## config.mk

```make
export PLATFORM = ihp-sg13g2
export DESIGN_NAME = mem_access_unit
export DESIGN_NICKNAME = d
export VERILOG_FILES = /design/src/rtl/mem_access_unit.sv
export SDC_FILE = /design/constraint.sdc
export NUM_CORES = 1
export LEC_CHECK = 0
export BUFFER_PORTS_ARGS = -buffer_cell sg13g2_buf_4
export CORE_MARGIN = 20
export CORE_UTILIZATION = 56
export DETAILED_ROUTE_END_ITERATION = 10
export PLACE_DENSITY = 0.88
export SLEW_MARGIN = 30
export SYNTH_ARGS = -nofsm -noshare
export SYNTH_HDL_FRONTEND = slang
export SYNTH_SLANG_ARGS = --single-unit
```

## constraint.sdc

```tcl
create_clock -name clk_in -period 2 [get_ports clk_in]
set_clock_uncertainty 0.05 [all_clocks]
set_input_delay 0.4 -clock clk_in [delete_from_list [all_inputs] [get_ports clk_in]]
set_output_delay 0.4 -clock clk_in [all_outputs]
set_load 0.01 [all_outputs]
```

## src/rtl/mem_access_unit.sv

```systemverilog
// mem_access_unit
// ----------------------------------------------------------------------------
// Load/store unit between the stage-2 register block and a single-port data
// memory with a request/ack handshake. An access is checked for alignment,
// registered, and presented to memory until an ack arrives or the wait
// counter reaches TIMEOUT-1. Loads are lane-shifted and sign/zero-extended
// into load_data_out. Stores replicate data across lanes and drive a
// byte-lane mask.
//
// Ports
//   clk_in            sole clock, rising edge
//   rst_in            asynchronous active-low reset
//   mem_rd_req_in     load request
//   mem_wr_req_in     store request (wins over a load when both are set)
//   iadder_in[31:0]   effective byte address
//   rs2_in[31:0]      store data
//   load_size_in[1:0] 00 byte, 01 half, 10/11 word
//   load_unsigned_in  1 = zero-extend, 0 = sign-extend
//   dmem_ack_in       memory completion strobe
//   dmem_rdata_in     memory read word, valid with dmem_ack_in
//   dmem_req_out      memory request, held until ack or timeout
//   dmem_we_out       1 = write transfer
//   dmem_addr_out     word-aligned address
//   dmem_wdata_out    lane-replicated store data
//   dmem_wr_mask_out  byte-lane enables (0000 for loads)
//   load_data_out     extended load result, held between loads
//   load_valid_out    one-cycle pulse, load_data_out updated
//   stall_out         hold upstream pipeline (combinational)
//   misaligned_out    one-cycle pulse, misaligned access rejected
//   access_fault_out  one-cycle pulse, bus timeout
// ----------------------------------------------------------------------------
module mem_access_unit #(
  parameter int unsigned TIMEOUT = 16
) (
  input  logic        clk_in,
  input  logic        rst_in,
  input  logic        mem_rd_req_in,
  input  logic        mem_wr_req_in,
  input  logic [31:0] iadder_in,
  input  logic [31:0] rs2_in,
  input  logic [1:0]  load_size_in,
  input  logic        load_unsigned_in,
  input  logic        dmem_ack_in,
  input  logic [31:0] dmem_rdata_in,
  output logic        dmem_req_out,
  output logic        dmem_we_out,
  output logic [31:0] dmem_addr_out,
  output logic [31:0] dmem_wdata_out,
  output logic [3:0]  dmem_wr_mask_out,
  output logic [31:0] load_data_out,
  output logic        load_valid_out,
  output logic        stall_out,
  output logic        misaligned_out,
  output logic        access_fault_out
);

  typedef enum logic [0:0] {
    IDLE = 1'b0,
    BUSY = 1'b1
  } state_t;

  // Last counter value still spent waiting; reaching it without ack faults.
  localparam logic [7:0] TIMEOUT_LAST = 8'(TIMEOUT - 1);

  // Half needs addr[0]=0, word (and size 11) needs addr[1:0]=00.
  function automatic logic is_aligned(input logic [1:0] size, input logic [1:0] lo);
    logic ok;
    case (size)
      2'b00:   ok = 1'b1;
      2'b01:   ok = ~lo[0];
      default: ok = (lo == 2'b00);
    endcase
    return ok;
  endfunction

  // Byte-lane enables for a store.
  function automatic logic [3:0] store_mask(input logic [1:0] size, input logic [1:0] lo);
    logic [3:0] m;
    case (size)
      2'b00:   m = 4'b0001 << lo;
      2'b01:   m = 4'b0011 << lo;
      default: m = 4'b1111;
    endcase
    return m;
  endfunction

  // Replicate store data so every enabled lane sees the right bytes.
  function automatic logic [31:0] store_data(input logic [1:0] size, input logic [31:0] d);
    logic [31:0] w;
    case (size)
      2'b00:   w = {4{d[7:0]}};
      2'b01:   w = {2{d[15:0]}};
      default: w = d;
    endcase
    return w;
  endfunction

  // Move the addressed lane to bit 0, then extend.
  function automatic logic [31:0] load_extract(input logic [31:0] rdata,
                                               input logic [1:0]  size,
                                               input logic [1:0]  lo,
                                               input logic        uns);
    logic [31:0] sh;
    logic [31:0] r;
    sh = rdata >> {lo, 3'b000};
    case (size)
      2'b00: begin
        if (uns) begin
          r = {24'h000000, sh[7:0]};
        end else begin
          r = {{24{sh[7]}}, sh[7:0]};
        end
      end
      2'b01: begin
        if (uns) begin
          r = {16'h0000, sh[15:0]};
        end else begin
          r = {{16{sh[15]}}, sh[15:0]};
        end
      end
      default: r = rdata;
    endcase
    return r;
  endfunction

  state_t      state_r;
  logic [7:0]  cnt_r;
  logic        req_r;
  logic        we_r;
  logic [31:0] addr_r;
  logic [31:0] wdata_r;
  logic [3:0]  mask_r;
  logic [1:0]  size_r;
  logic [1:0]  lo_r;
  logic        uns_r;
  logic [31:0] load_data_r;
  logic        load_valid_r;
  logic        misaligned_r;
  logic        fault_r;

  logic        req_any_s;
  logic        aligned_s;
  logic        stall_s;

  assign req_any_s = mem_rd_req_in | mem_wr_req_in;
  assign aligned_s = is_aligned(load_size_in, iadder_in[1:0]);

  // Upstream hold: aligned request being accepted, or waiting on memory.
  // Gated by reset so nothing is reported while the unit is held in reset.
  always_comb begin
    stall_s = 1'b0;
    if (!rst_in) begin
      stall_s = 1'b0;
    end else if (state_r == IDLE) begin
      stall_s = req_any_s & aligned_s;
    end else begin
      stall_s = ~dmem_ack_in;
    end
  end

  // Access FSM, wait counter and all registered outputs.
  always_ff @(posedge clk_in or negedge rst_in) begin
    if (!rst_in) begin
      state_r      <= IDLE;
      cnt_r        <= 8'd0;
      req_r        <= 1'b0;
      we_r         <= 1'b0;
      addr_r       <= 32'h0000_0000;
      wdata_r      <= 32'h0000_0000;
      mask_r       <= 4'b0000;
      size_r       <= 2'b00;
      lo_r         <= 2'b00;
      uns_r        <= 1'b0;
      load_data_r  <= 32'h0000_0000;
      load_valid_r <= 1'b0;
      misaligned_r <= 1'b0;
      fault_r      <= 1'b0;
    end else begin
      load_valid_r <= 1'b0;
      misaligned_r <= 1'b0;
      fault_r      <= 1'b0;
      case (state_r)
        IDLE: begin
          if (req_any_s && aligned_s) begin
            state_r <= BUSY;
            cnt_r   <= 8'd0;
            req_r   <= 1'b1;
            we_r    <= mem_wr_req_in;
            addr_r  <= {iadder_in[31:2], 2'b00};
            size_r  <= load_size_in;
            lo_r    <= iadder_in[1:0];
            uns_r   <= load_unsigned_in;
            if (mem_wr_req_in) begin
              wdata_r <= store_data(load_size_in, rs2_in);
              mask_r  <= store_mask(load_size_in, iadder_in[1:0]);
            end else begin
              wdata_r <= 32'h0000_0000;
              mask_r  <= 4'b0000;
            end
          end else if (req_any_s) begin
            misaligned_r <= 1'b1;
          end else begin
            state_r <= IDLE;
          end
        end
        BUSY: begin
          // Ack is tested first so it beats a coincident timeout.
          if (dmem_ack_in) begin
            state_r <= IDLE;
            cnt_r   <= 8'd0;
            req_r   <= 1'b0;
            we_r    <= 1'b0;
            wdata_r <= 32'h0000_0000;
            mask_r  <= 4'b0000;
            if (!we_r) begin
              load_data_r  <= load_extract(dmem_rdata_in, size_r, lo_r, uns_r);
              load_valid_r <= 1'b1;
            end else begin
              load_valid_r <= 1'b0;
            end
          end else if (cnt_r == TIMEOUT_LAST) begin
            state_r <= IDLE;
            cnt_r   <= 8'd0;
            req_r   <= 1'b0;
            we_r    <= 1'b0;
            wdata_r <= 32'h0000_0000;
            mask_r  <= 4'b0000;
            fault_r <= 1'b1;
          end else begin
            cnt_r <= cnt_r + 8'd1;
          end
        end
        default: begin
          state_r <= IDLE;
          cnt_r   <= 8'd0;
          req_r   <= 1'b0;
          we_r    <= 1'b0;
          mask_r  <= 4'b0000;
        end
      endcase
    end
  end

  assign dmem_req_out     = req_r;
  assign dmem_we_out      = we_r;
  assign dmem_addr_out    = addr_r;
  assign dmem_wdata_out   = wdata_r;
  assign dmem_wr_mask_out = mask_r;
  assign load_data_out    = load_data_r;
  assign load_valid_out   = load_valid_r;
  assign stall_out        = stall_s;
  assign misaligned_out   = misaligned_r;
  assign access_fault_out = fault_r;

endmodule
```

## ihp-sg13g2_excerpts/config.mk

```make
# Some lines of ihp-sg13g2/config.mk
# A value set with ?= is a default, which the design's own settings replace.
export DONT_USE_CELLS += \
sg13g2_lgcp_1 \
sg13g2_sighold \
sg13g2_slgcp_1 \
sg13g2_dfrbp_2
export IO_PLACER_V ?= Metal2
export IO_PLACER_H ?= Metal3
export MIN_ROUTING_LAYER    ?= Metal2
export MAX_ROUTING_LAYER    ?= Metal5
```

## ihp-sg13g2_excerpts/tech.lef

```lef
# Some lines of ihp-sg13g2/lef/sg13g2_tech.lef
LAYER Metal1
  TYPE ROUTING ;
  DIRECTION HORIZONTAL ;
  PITCH 0.42 ;
  WIDTH 0.16 ;
END Metal1
LAYER Metal2
  TYPE ROUTING ;
  DIRECTION VERTICAL ;
  PITCH 0.48 ;
  WIDTH 0.20 ;
END Metal2
LAYER Metal3
  TYPE ROUTING ;
  DIRECTION HORIZONTAL ;
  PITCH 0.42 ;
  WIDTH 0.20 ;
END Metal3
LAYER Metal4
  TYPE ROUTING ;
  DIRECTION VERTICAL ;
  PITCH 0.48 ;
  WIDTH 0.20 ;
END Metal4
LAYER Metal5
  TYPE ROUTING ;
  DIRECTION HORIZONTAL ;
  PITCH 0.42 ;
  WIDTH 0.20 ;
END Metal5
# Some lines of ihp-sg13g2/lef/sg13g2_stdcell.lef
SITE CoreSite
  CLASS CORE ;
  SIZE 0.48 BY 3.78 ;
END CoreSite
```

## ihp-sg13g2_excerpts/setRC.tcl

```tcl
# Some lines of ihp-sg13g2/setRC.tcl
# Resistance in kohm and capacitance in pF, per um of wire. Final timing uses extracted values instead.
set_layer_rc -layer Metal2 -resistance 2.53519E-03 -capacitance 1.69121E-04
set_layer_rc -layer Metal3 -resistance 1.54329E-03 -capacitance 1.82832E-04
set_layer_rc -layer Metal4 -resistance 6.31424E-04 -capacitance 1.66454E-04
set_layer_rc -layer Metal5 -resistance 6.84051E-04 -capacitance 8.57431E-05
set_wire_rc -signal -resistance 2.07259E-03 -capacitance 1.73072E-04
set_wire_rc -clock -resistance 2.48603E-03 -capacitance 1.44812E-04
```

## ihp-sg13g2_excerpts/cells.lib

```liberty
/* Excerpt of the cell library that the flow read, with its values unchanged. Cells: for some kinds
   of gate, the type with the most instances after synthesis of the first run. Some cells of the
   worst setup path after layout of the first run are included. Some of that path's arcs have their
   delay table, in full. Everything else is left out. */
/* ihp-sg13g2/lib/sg13g2_stdcell_typ_1p20V_25C.lib */
library (sg13g2_stdcell_typ_1p20V_25C) {
  delay_model : table_lookup;
  capacitive_load_unit (1,pf);
  leakage_power_unit : "1pW";
  time_unit : "1ns";
  voltage_unit : "1V";
  input_threshold_pct_fall : 50;
  input_threshold_pct_rise : 50;
  nom_temperature : 25;
  nom_voltage : 1.2;
  output_threshold_pct_fall : 50;
  output_threshold_pct_rise : 50;
  slew_lower_threshold_pct_fall : 20;
  slew_lower_threshold_pct_rise : 20;
  slew_upper_threshold_pct_fall : 80;
  slew_upper_threshold_pct_rise : 80;
  operating_conditions (sg13g2_stdcell_typ_1p20V_25C) {
    process : 1;
    temperature : 25;
    voltage : 1.2;
  }
  lu_table_template (TIMING_DELAY_7x7ds1) {
    variable_1 : input_net_transition;
    variable_2 : total_output_net_capacitance;
  }
  cell (sg13g2_a21o_1) {
    area : 12.7008;
    cell_leakage_power : 158.296;
    pin (X) {
      direction : "output";
      function : "((A1*A2)+B1)";
      max_capacitance : 0.3;
    }
    pin (A1) {
      direction : "input";
      capacitance : 0.00271758;
    }
    pin (A2) {
      direction : "input";
      capacitance : 0.00280734;
    }
    pin (B1) {
      direction : "input";
      capacitance : 0.00263163;
    }
  }
  cell (sg13g2_buf_4) {
    area : 14.5152;
    pin (X) {
      direction : "output";
      function : "A";
      max_capacitance : 1.2;
      timing () {
        related_pin : "A";
        timing_sense : positive_unate;
        timing_type : combinational;
        cell_rise (TIMING_DELAY_7x7ds1) {
          index_1 ("0.0186, 0.0966, 0.174, 0.3294, 0.6408, 1.263, 2.5074");
          index_2 ("0.001, 0.0936, 0.156, 0.2592, 0.432, 0.72, 1.2");
          values ( \
            "0.0708627, 0.146472, 0.190494, 0.262318, 0.382614, 0.582578, 0.915767", \
            "0.112562, 0.189354, 0.233147, 0.305124, 0.425221, 0.625319, 0.958699", \
            "0.142069, 0.221334, 0.264958, 0.336668, 0.456993, 0.657009, 0.989728", \
            "0.186016, 0.270647, 0.313167, 0.384914, 0.504516, 0.704125, 1.03711", \
            "0.250398, 0.343617, 0.387176, 0.458528, 0.576566, 0.774763, 1.10751", \
            "0.343592, 0.452729, 0.497676, 0.567669, 0.685707, 0.882699, 1.21466", \
            "0.476174, 0.609273, 0.659483, 0.731131, 0.84833, 1.04444, 1.3752" \
          );
        }
      }
    }
    pin (A) {
      direction : "input";
      capacitance : 0.00370215;
    }
  }
  cell (sg13g2_dfrbpq_1) {
    area : 48.9888;
    cell_leakage_power : 510.516;
    pin (Q) {
      direction : "output";
      function : "IQ";
      max_capacitance : 0.3;
    }
    pin (CLK) {
      direction : "input";
      capacitance : 0.00276968;
    }
    pin (D) {
      direction : "input";
      capacitance : 0.00141962;
    }
    pin (RESET_B) {
      direction : "input";
      capacitance : 0.00508666;
    }
    ff (IQ,IQN) {
      clear : "RESET_B'";
      clocked_on : "CLK";
      next_state : "D";
    }
  }
  cell (sg13g2_mux2_1) {
    area : 18.144;
    cell_leakage_power : 246.339;
    pin (X) {
      direction : "output";
      function : "(!S*A0)+(S*A1)";
      max_capacitance : 0.3;
    }
    pin (A0) {
      direction : "input";
      capacitance : 0.00278055;
    }
    pin (A1) {
      direction : "input";
      capacitance : 0.00288461;
    }
    pin (S) {
      direction : "input";
      capacitance : 0.00505031;
    }
  }
  cell (sg13g2_nand2_1) {
    area : 7.2576;
    cell_leakage_power : 81.2456;
    pin (Y) {
      direction : "output";
      function : "!(A*B)";
      max_capacitance : 0.3;
    }
    pin (A) {
      direction : "input";
      capacitance : 0.00288593;
    }
    pin (B) {
      direction : "input";
      capacitance : 0.00297812;
    }
  }
  cell (sg13g2_nand2_2) {
    area : 10.8864;
    pin (Y) {
      direction : "output";
      function : "!(A*B)";
      max_capacitance : 0.6;
      timing () {
        related_pin : "B";
        timing_sense : negative_unate;
        timing_type : combinational;
        cell_fall (TIMING_DELAY_7x7ds1) {
          index_1 ("0.0186, 0.0966, 0.174, 0.3294, 0.6408, 1.263, 2.5074");
          index_2 ("0.001, 0.0468, 0.078, 0.1296, 0.216, 0.36, 0.6");
          values ( \
            "0.0335398, 0.133185, 0.199677, 0.309473, 0.493418, 0.799786, 1.31017", \
            "0.0573555, 0.170153, 0.237361, 0.347459, 0.53152, 0.838136, 1.34871", \
            "0.0707263, 0.201703, 0.271956, 0.383336, 0.567648, 0.874229, 1.38559", \
            "0.0874377, 0.253501, 0.332187, 0.450887, 0.638709, 0.946017, 1.45676", \
            "0.109149, 0.33448, 0.431088, 0.567201, 0.771483, 1.08904, 1.60204", \
            "0.141235, 0.454795, 0.580609, 0.752435, 0.993675, 1.34648, 1.8855", \
            "0.190172, 0.620193, 0.797667, 1.02807, 1.33693, 1.76615, 2.37824" \
          );
        }
      }
    }
    pin (A) {
      direction : "input";
      capacitance : 0.00559162;
    }
    pin (B) {
      direction : "input";
      capacitance : 0.00571313;
    }
  }
  cell (sg13g2_nor2_1) {
    area : 7.2576;
    cell_leakage_power : 82.9235;
    pin (Y) {
      direction : "output";
      function : "!(A+B)";
      max_capacitance : 0.3;
    }
    pin (A) {
      direction : "input";
      capacitance : 0.00304068;
    }
    pin (B) {
      direction : "input";
      capacitance : 0.00291906;
    }
  }
}
```

### Cells and area after synthesis of the first run, for the excerpt's cell types

Instances and area
* dfrbpq_1: count 117, area of all instances 5731.7 µm²
* mux2_1: count 61, area of all instances 1106.8 µm²
* a21o_1: count 43, area of all instances 546.1 µm²
* nand2_1: count 35, area of all instances 254.0 µm²
* nor2_1: count 27, area of all instances 196.0 µm²
* buf_4: count 3, area of all instances 43.5 µm²
* nand2_2: count 1, area of all instances 10.9 µm²
* types not in the excerpt (33): count 259, area of all instances 2887.8 µm²
* total: count 546, area of all instances 10776.8 µm²

### Slew, load and delay along the final worst setup path of the first run

Loads are pin plus wire capacitance. Wire resistance can move a delay away from a plain table lookup.

* kind: in2out
* arrival at the input port: 0.4000 ns

Arc by arc
* buf_4: timing arc A -> X, transitions fall -> fall, input wire delay 0.0002 ns, input slew 0.0004 ns, output load 0.0358 pF, arc delay 0.0776 ns, output arrival 0.4778 ns
* or2_1: timing arc A -> X, transitions fall -> fall, input wire delay 0.0002 ns, input slew 0.0402 ns, output load 0.0292 pF, arc delay 0.1789 ns, output arrival 0.6569 ns
* a21oi_2: timing arc A1 -> Y, transitions fall -> rise, input wire delay 0.0004 ns, input slew 0.1020 ns, output load 0.0331 pF, arc delay 0.1693 ns, output arrival 0.8266 ns
* nand2_2: timing arc B -> Y, transitions rise -> fall, input wire delay 0.0005 ns, input slew 0.1601 ns, output load 0.0472 pF, arc delay 0.1963 ns, output arrival 1.0234 ns
* a21oi_1: timing arc A1 -> Y, transitions fall -> rise, input wire delay 0.0007 ns, input slew 0.1572 ns, output load 0.0046 pF, arc delay 0.1079 ns, output arrival 1.1321 ns
* buf_4: timing arc A -> X, transitions rise -> rise, input wire delay 0.0000 ns, input slew 0.0694 ns, output load 0.0155 pF, arc delay 0.1099 ns, output arrival 1.2420 ns

* arrival time: 1.2423 ns
* required time: 1.5500 ns
* setup slack: 0.3077 ns

==> summary.txt, run 1 <==
Clock tree
  – CTS sink count: 117
  – Hold-fix buffers, CTS: 0
  – Clock-pin slew on the worst setup and hold paths: ~0.040 ns
  – Setup Fix Bufs, Post-CTS: 0
  – Post-cts sizing count: 0
  – Root Buffer: buf_4
  – H-tree levels: 5
  – Clock Path Buffers: 3
  – CTS buffer count: slightly below 50
  – Worst-Skew Late Latency: 0.42 ns
  – CTS tree: done

Drt
  – Drt wl/cell: 33.0 microns
  – 1st-iter DRT viols: just under 400
  – Final antenna-violating net count: 0
  – DR DRC count: 0
  – Vias after detailed routing: around 5200
  – DR vias/cell: 6.20
  – Drt first pass iters: 4
  – WL final: 27500 microns

Critical path
  – Crit path required time: 1.55 ns
  – Critical path type: in -> out
  – CP max FO: 8
  – Crit path launch type: input pin
  – Worst path arrival time: 1.24 ns
  – Worst Setup End Kind: output pin

Timing
  – Fin crit share: 84.6%
  – Relative slew margins: 85.2%
  – Least-Margin Pin Slew: around 0.37 ns
  – Final Max Slew Viols: 0
  – Final Hold Viols: 0
  – Setup TNS: 0 ns
  – Minimum clock period: 1.69 ns
  – RSZ-0062 raised after global routing: false
  – Max-fanout violation count: 1
  – Final Setup Violations: 0
  – Fmax: 591 MHz

Cells and area
  – Most frequent cells in the layout: 240 x buf_4, 117 x dfrbpq_1, 69 x buf_1
  – Final cell count without fillers: 836
  – Post-layout nets: 931
  – N_diodes: 0
  – Synth-to-Final Area Change: 33.9%
  – Filler cells: 656
  – Commonest non-fill, non-tap cell in the layout: buf_4
  – Share of post-route cells with drive strength above 1: 32.8%

Worst hold path
  – Worst Hold Class: in -> reg

Global route
  – Total Routing Usage GR: 11.4%
  – Initial antenna violation count: 0
  – Largest net degree at the start of global routing: 17
  – Grt total ovfl: 0
  – Vias in the first global route: between 5000 and 6000
  – First-pass GRT wire length: approximately 40000 microns

Floorplanning
  – N_taps: 0
  – Die Span X: around 180 microns
  – Die ar.: 0.0319 sq mm
  – Core region area: 0.0183 sq mm
  – Starting Density: 58.9%
  – Die height: 179 microns
  – I/O pins: between 200 and 250
  – Rows: 35

Logic synthesis
  – Avg Inst Size Synth: between 15 and 20 sq um
  – Synth Flop Type: dfrbpq_1
  – Cell variety after synth: 40
  – Synth Register Bits: 117
  – Mapped Cells: 546
  – Yosys warns: 1
  – Synth Cell Area: approximately 0.011 sq mm
  – Sequential share of the synthesized area: 53.2%

Pwr
  – Leak Pwr: a little under 400 nW
  – Max IR drop VDD: 5740 uV
  – Pwr per Cell Area: approximately 580 mW/mm^2

Placement
  – Hpwl dp: 22000 microns
  – Port Buf Inserts: 207
  – Routability cong.: roughly 0.59
  – Dpl cells: ~780

Outcome
  – Failing checks: fanout limit
  – Status: finished with violations

Flow run
  – # Max-Cap Violations: 0
-- layer usage --
metal   up-vias  GRT usage (%)  wire (microns)
Metal5        -              0               0
Metal4        0          0.371             798
Metal3      160           17.7           12300
Metal2     2451           28.7           14500
Metal1     2575              -               -
-- through the flow --
stage          util [%]  worst slack, ns  instance area (sq um)  hold slack, ns  total power, mW
3_3_place_gp       73.9            0.285                  13500           0.242             6.30
6_report           78.9            0.308                  14400           0.120             8.32
4_1_cts            78.9            0.303                  14400           0.103             8.34
5_1_grt            78.9            0.229                  14400          0.0816             8.66
3_5_place_dp       73.9            0.207                  13500           0.247             6.39
2_1_floorplan         -            0.431                  10800           0.248             5.30
-- synthesized netlist by cell type, drive strengths merged (2+ instances only) --
cell type	count	share of area (%)
a21oi	32	2.8
inv	17	0.88
xnor2	2	0.27
buf	47	7.2
nand2	36	2.5
a21o	45	5.3
and2	10	0.84
a221oi	8	1.1
nor3	14	1.2
nand3	34	2.9
nand2b	3	0.30
nor4	2	0.30
dfrbpq	117	53
mux2	68	12
a22oi	19	1.9
nand4	2	0.20
nor2b	23	1.9
nor2	28	1.9
or2	11	0.94
o21ai	21	1.8
-- logic make-up after synthesis --
logic type	after synthesis	synth area share, %
XOR/XNOR	3	0.404
buffers and inverters	64	8.03
AND/OR/NAND/NOR	167	13.5
flip-flops	117	53.2
AO/OA/AOI/OAI	125	12.9
multiplexers	69	11.9
other	1	0.0673
-- power breakdown --
group / switching, mW / internal [mW]
sequential: 0.298 / 4.02
combinational: 0.902 / 1.16
clock: 0.740 / 1.20
-- state kept, by name, indices dropped and copies added, names as in the netlist --
| signal | flops |
|---|---|
| load_valid_out | 1 |
| access_fault_out | 1 |
| state_r | 1 |
| dmem_req_out | 1 |
| dmem_we_out | 1 |
| dmem_addr_out | 30 |
| size_r | 2 |
| misaligned_out | 1 |
| load_data_out | 32 |
| dmem_wr_mask_out | 4 |
| dmem_wdata_out | 32 |
| uns_r | 1 |
| cnt_r | 8 |
| lo_r | 2 |
-- critical path: stages --
cell,delay [ns]
buf_4,0.08
or2_1,0.18
a21oi_2,0.17
nand2_2,0.20
a21oi_1,0.11
buf_4,0.11
-- worst paths after layout --
kind / start / to / slack, ns / cells after the start
worst max register to register: lo_r[0]$_DFFE_PN0P_ / load_data_out[0]$_DFFE_PN0P_ / 0.45 / 6
max in group asynchronous: rst_in / dmem_wdata_out[12]$_DFFE_PN0P_ / 1.01 / 4
worst max-delay path: load_size_in[1] / stall_out / 0.31 / 6
min in group asynchronous: rst_in / cnt_r[0]$_DFFE_PN0P_ / 0.13 / 1
worst min register to register: load_data_out[13]$_DFFE_PN0P_ / load_data_out[13]$_DFFE_PN0P_ / 0.26 / 2
worst min-delay path: iadder_in[29] / dmem_addr_out[29]$_DFFE_PN0P_ / 0.12 / 2
-- layout make-up --
cell class,instances,area (sq um),share of cell area [%]
clock inverters,11,59.9,0.415
flip-flops and latches,117,5730,39.7
clock buffers,49,856,5.93
multi-input cells,364,4170,28.9
repair buffers,276,3510,24.3
tie cells,2,14.5,0.101
inverters,17,94.3,0.654
No activity file was read; power rests on OpenSTA's default activity.
==> run 2: changes to the inputs <==
--- a/config.mk
+++ b/config.mk
@@ -7,9 +7,9 @@
 export LEC_CHECK = 0
 export BUFFER_PORTS_ARGS = -buffer_cell sg13g2_buf_4
 export CORE_MARGIN = 20
-export CORE_UTILIZATION = 56
+export CORE_UTILIZATION = 47
 export DETAILED_ROUTE_END_ITERATION = 10
-export PLACE_DENSITY = 0.88
+export PLACE_DENSITY = 0.78
 export SLEW_MARGIN = 30
 export SYNTH_ARGS = -nofsm -noshare
 export SYNTH_HDL_FRONTEND = slang
==> constraint.sdc (replaced) <==
create_clock -name clk_in -period 1.4 [get_ports clk_in]
set_clock_uncertainty 0.05 [all_clocks]
set_input_delay 0.28 -clock clk_in [delete_from_list [all_inputs] [get_ports clk_in]]
set_output_delay 0.28 -clock clk_in [all_outputs]
set_load 0.01 [all_outputs]
==> run 2 against run 1 <==
Register-to-register slack worse by 0.31 ns; final cell count increased by 0.60%; critical path type is now reg -> out; first-iteration DRC count down 30%; the flow still finishes with violations (fanout limit); final area is 5.3% higher.
==> summary.txt, run 2 (synthesis gave the netlist of run 1 again) <==
Drt
  – Vias after detailed routing: 5091
  – WL Metal4: a little over 400 microns
  – DR DRC count: 0
  – Drt first pass iters: 4
  – Metal2 wire length: ~14000 microns
  – DR vias/cell: roughly 6.1
  – WL final: 26700 microns
  – Metal3 routed WL: 12200 microns
  – 1st-iter DRT viols: 275
  – Final antenna-violating net count: 0
  – Drt wl/cell: 31.8 microns

Timing
  – Final Hold Viols: 0
  – Final Max Slew Viols: 0
  – RSZ-0062 raised after global routing: false
  – Minimum clock period: 1.27 ns
  – Final worst setup slack: 0.130 ns
  – Max-fanout violation count: 1
  – Least-Margin Pin Slew: between 0.3 and 0.4 ns
  – Fmax: 788 MHz
  – Final Setup Violations: 0
  – Hold slack final: 0.0587 ns
  – Fin crit share: 90.7%
  – Setup TNS: 0 ns
  – Relative slew margins: 85.4%

Global route
  – Vias in the first global route: ~5400
  – Largest net degree at the start of global routing: 17
  – Initial antenna violation count: 0
  – Grt total ovfl: 0
  – First-pass GRT wire length: 39900 microns
  – Total Routing Usage GR: 9.74%

Critical path
  – Worst path arrival time: 0.94 ns
  – CP max FO: 5
  – Crit path launch type: flip-flop
  – Critical path type: reg -> out
  – Crit path required time: roughly 1.1 ns
  – Worst Setup End Kind: output pin

Clock tree
  – CTS tree: done
  – CTS sink count: about 120
  – CTS buffer count: 49
  – H-tree levels: 5
  – Clock Path Buffers: 3
  – Worst-Skew Late Latency: 0.36 ns
  – Clock-pin slew on the worst setup and hold paths: 0.02 ns
  – Root Buffer: buf_8
  – Hold-fix buffers, CTS: 0
  – Setup Fix Bufs, Post-CTS: 0
  – Post-cts sizing count: 0

Cells and area
  – Share of post-route cells with drive strength above 1: 34.1%
  – Final cell count without fillers: 841
  – N_diodes: 0
  – Fin area: between 0.015 and 0.02 sq mm
  – Most frequent cells in the layout: 210 x buf_4, 116 x dfrbpq_1, 62 x buf_1
  – Post-layout nets: 936
  – Final Util: around two thirds
  – Commonest non-fill, non-tap cell in the layout: buf_4
  – Synth-to-Final Area Change: 41.1%

Pwr
  – Leak Pwr: 596 nW
  – Pwr per Cell Area: about 910 mW/mm^2
  – Max IR drop VDD: 11600 uV
  – Tot Pwr: 13.8 mW

Floorplanning
  – I/O pins: 210
  – N_taps: 0
  – Die ar.: 0.0366 sq mm
  – Rows: 39
  – Core region area: 0.0223 sq mm
  – Starting Density: 48.4%
  – Die Span X: ~190 microns
  – Die height: ~190 microns

Placement
  – Pre-CTS setup slack: 0.0240 ns
  – Placed cell area: 0.0136 sq mm
  – Port Buf Inserts: slightly above 200
  – Hpwl dp: 21500 microns
  – Dpl cells: 781
  – Routability cong.: 0.590

Outcome
  – Status: finished with violations
  – Failing checks: fanout limit

Flow run
  – # Max-Cap Violations: 0

Worst hold path
  – Worst Hold Class: in -> reg
## run 2: final cells by class
class	count	area [sq um]
Clock buffer	49	1500
Sequential cell	117	5730
Clock inverter	11	59.9
Timing Repair Buffer	281	3620
Tie cell	2	14.5
Inverter	17	94.3
Multi-Input combinational cell	364	4170
Fill cell	995	7090
## run 2: where the power goes
part           switching, mW  total (mW)  internal [mW]
combinational           1.25        2.94           1.68
clock                   1.33        4.74           3.40
sequential             0.403        6.17           5.76
## run 2: layer usage
layer | GRT usage (%) | part of all wire, % | up-vias
Metal5 | 0 | 0 | -
Metal2 | 24.2 | 53 | 2404
Metal4 | 0.0492 | 1.5 | 0
Metal3 | 15.6 | 46 | 98
Metal1 | - | - | 2589
## run 2: critical path, stage by stage, from the launching register on
cell and delay, ns:
dfrbpq_2 0.21, nand2b_1 0.08, buf_1 0.08, a21oi_1 0.09, buf_4 0.12
## run 2: worst paths after layout
| path | start | endpoint | slack [ns] | cells after the start |
|---|---|---|---|---|
| setup / recovery | state_r$_DFF_PN0_ | stall_out | 0.13 | 4 |
| min in group asynchronous | rst_in | dmem_wdata_out[13]$_DFFE_PN0P_ | 0.17 | 2 |
| setup reg to reg | lo_r[0]$_DFFE_PN0P_ | load_data_out[24]$_DFFE_PN0P_ | 0.14 | 5 |
| hold reg to reg | load_data_out[12]$_DFFE_PN0P_ | load_data_out[12]$_DFFE_PN0P_ | 0.25 | 2 |
| max in group asynchronous | rst_in | dmem_addr_out[27]$_DFFE_PN0P_ | 0.70 | 3 |
| hold / removal | iadder_in[28] | dmem_addr_out[28]$_DFFE_PN0P_ | 0.06 | 2 |
==> run 3: changes to the inputs <==
--- a/config.mk
+++ b/config.mk
@@ -5,10 +5,10 @@
 export SDC_FILE = /design/constraint.sdc
 export NUM_CORES = 1
 export LEC_CHECK = 0
-export BUFFER_PORTS_ARGS = -buffer_cell sg13g2_buf_4
 export CORE_MARGIN = 20
-export CORE_UTILIZATION = 47
+export CORE_UTILIZATION = 56
 export DETAILED_ROUTE_END_ITERATION = 10
+export DONT_BUFFER_PORTS = 1
 export PLACE_DENSITY = 0.78
 export SLEW_MARGIN = 30
 export SYNTH_ARGS = -nofsm -noshare
==> run 3 against run 2 <==
The flow still finishes with violations (fanout limit); combinational power fell by 42%; die area fell by 13%; final cell count fell by 18%; critical path type is now in -> out; largest power group unchanged.
==> summary.txt, run 3 (synthesis gave the netlist of run 1 again) <==
Cells and area
  – Commonest non-fill, non-tap cell in the layout: dfrbpq_1
  – N_diodes: 0
  – Synth-to-Final Area Change: 19.0%
  – Register area: 0.00573 sq mm
  – Filler cells: 779
  – Share of post-route cells with drive strength above 1: 12.6%
  – Most frequent cells in the layout: 117 x dfrbpq_1, 81 x dlygate4sd3_1, 61 x mux2_1
  – Final Util: approximately 70%
  – Post-layout nets: 786
  – Multi-input gate area: between 0.004 and 0.005 sq mm

Critical path
  – CP Capture Point: stall_out
  – Most frequent CP cell: a21oi_2
  – Critical path type: in -> out
  – Max stage delay on crit path: around 0.36 ns
  – Worst path arrival time: 0.98 ns
  – Crit-path slowest cell: dlygate4sd3_1
  – CP max FO: 3
  – Worst R2R Path Depth: 6
  – R2r setup slk: between 0.08 and 0.09 ns
  – Crit path launch type: input pin
  – Critical Path Start: mem_rd_req_in
  – Crit path required time: 1.07 ns
  – Worst Setup End Kind: output pin
  – FF-to-FF Start: cnt_r[0]$_DFFE_PN0P_
  – Worst R2R End: dmem_wdata_out[2]$_DFFE_PN0P_
  – CP cell instances: dlygate4sd3_1, nor2_1, a21oi_2, nand2_2, a21oi_2

Pwr
  – Power share of the clock group: 25.6%
  – Net switching power: around 2.6 mW
  – Max IR drop VDD: 7470 uV
  – Leak Pwr: between 400 and 500 nW
  – Comb power frac: 15.5%
  – Sw frac: 23.5%
  – Pwr per Cell Area: roughly 860 mW/mm^2
  – Int Pwr: 8.39 mW
  – Seq pwr share: 58.9%

Timing
  – Max-fanout violation count: 6
  – Final Setup Violations: 0
  – Final Hold Viols: 0
  – Relative slew margins: between 70% and 80%
  – Minimum clock period: 1.31 ns
  – RSZ-0062 raised after global routing: false
  – Fmax: 763 MHz
  – Final Max Slew Viols: 0
  – Fin crit share: 93.6%
  – Setup TNS: 0 ns
  – Least-Margin Pin Slew: 0.606 ns

Clock tree
  – Clock Path Buffers: 3
  – CTS tree: done
  – Worst-Skew Late Latency: 0.42 ns
  – Root Buffer: buf_4
  – Clock-pin slew on the worst setup and hold paths: 0.04 ns
  – H-tree levels: 5
  – CTS buffer count: just under 50
  – CTS sink count: roughly 120

Floorplanning
  – Starting Density: between 50% and 60%
  – N_taps: 0
  – I/O pins: 210
  – Core region area: 0.0183 sq mm
  – Die height: 179 microns
  – Die Span X: ~180 microns
  – Die ar.: 0.0319 sq mm
  – Rows: 35

Outcome
  – Failing checks: fanout limit
  – Status: finished with violations

Placement
  – Routability cong.: approximately 0.56
  – Port Buf Inserts: 0
  – Hpwl dp: around 18000 microns

Drt
  – DR vias/cell: 6.79
  – 1st-iter DRT viols: 321
  – Drt wl/cell: around 39 microns
  – WL final: 27200 microns
  – Final antenna-violating net count: 0
  – Drt first pass iters: 4
  – Vias after detailed routing: about 4700
  – DR DRC count: 0

Global route
  – First-pass GRT wire length: 37700 microns
  – Total Routing Usage GR: 10.8%
  – Vias in the first global route: 4700
  – Grt total ovfl: 0
  – Initial antenna violation count: 0
  – Largest net degree at the start of global routing: around 120

Worst hold path
  – Worst Hold Class: in -> reg

Flow run
  – # Max-Cap Violations: 0
==> run 3: cell count changes in the layout (fill, tap and decap cells not counted), sizes merged <==
cell         previous run  this run
buf                   330        99
dlygate4sd3             0        81
==> run 3: worst min-delay path by stage <==
stage | from | endpoint | slack [ns] | depth (start not counted)
4_1_cts | rst_in | cnt_r[1]$_DFFE_PN0P_ | -0.06 | 0
2_1_floorplan | cnt_r[1]$_DFFE_PN0P_ | cnt_r[1]$_DFFE_PN0P_ | 0.25 | 2
5_1_grt | rs2_in[13] | dmem_wdata_out[13]$_DFFE_PN0P_ | 0.002 | 3
3_5_place_dp | uns_r$_DFFE_PN0P_ | uns_r$_DFFE_PN0P_ | 0.28 | 1
3_3_place_gp | cnt_r[1]$_DFFE_PN0P_ | cnt_r[1]$_DFFE_PN0P_ | 0.27 | 2
6_report | load_size_in[1] | dmem_wdata_out[18]$_DFFE_PN0P_ | 0.01 | 3
==> run 3: per-layer routing <==
layer   vias to the layer above  wire [microns]  track usage (%)
Metal5                        -               0                0
Metal4                        0             690            0.157
Metal3                      137           11600             16.0
Metal2                     2274           14800             28.3
Metal1                     2282               -                -
==> run 3: repair_timing <==
action / in CTS / in global routing
gates resized for setup: 1 / 2
setup buffers: 1 / 0
endpoints found under the hold margin: 137 / 41
endpoints found under the setup margin: 1 / 3
hold buffers: 73 / 11
==> run 3: worst max-delay path, delay by kind of cell <==
family / cells / cell delay, ns
and+or+nand+nor: 2 / 0.19
AOI/OAI and AO/OA: 2 / 0.15
buffers and inverters: 1 / 0.36
==> run 3: area by class of cell <==
type / instances / area share [%]
clock buffer: 49 / 6.68
multi-input combinational: 364 / 32.6
tie: 2 / 0.113
sequential: 117 / 44.7
inverter: 17 / 0.736
clock inverter: 11 / 0.467
timing repair buffer: 131 / 14.7
==> run 3: stage by stage <==
stage               setup slack [ns]  instances  hold WS [ns]  power [mW]  instance area [sq um]
floorplan                     0.0707        547         0.248        7.58                  10800
global placement               0.138        546         0.268        7.89                  10400
detailed placement            0.0818        546         0.281        7.97                  10400
CTS                           0.0552        680       -0.0589        10.9                  12600
global route                  0.0190        691       0.00224        11.4                  12800
finish                        0.0890        691        0.0103        11.0                  12800
==> run 3: power groups by stage <==
stage | Combinational, mW | Sequential [mW] | Clock [mW]
CTS | 1.59 | 6.49 | 2.80
global route | 1.83 | 6.56 | 3.00
detailed placement | 1.43 | 6.53 | 0
global placement | 1.37 | 6.51 | 0
finish | 1.70 | 6.47 | 2.81
floorplan | 1.36 | 6.22 | 0
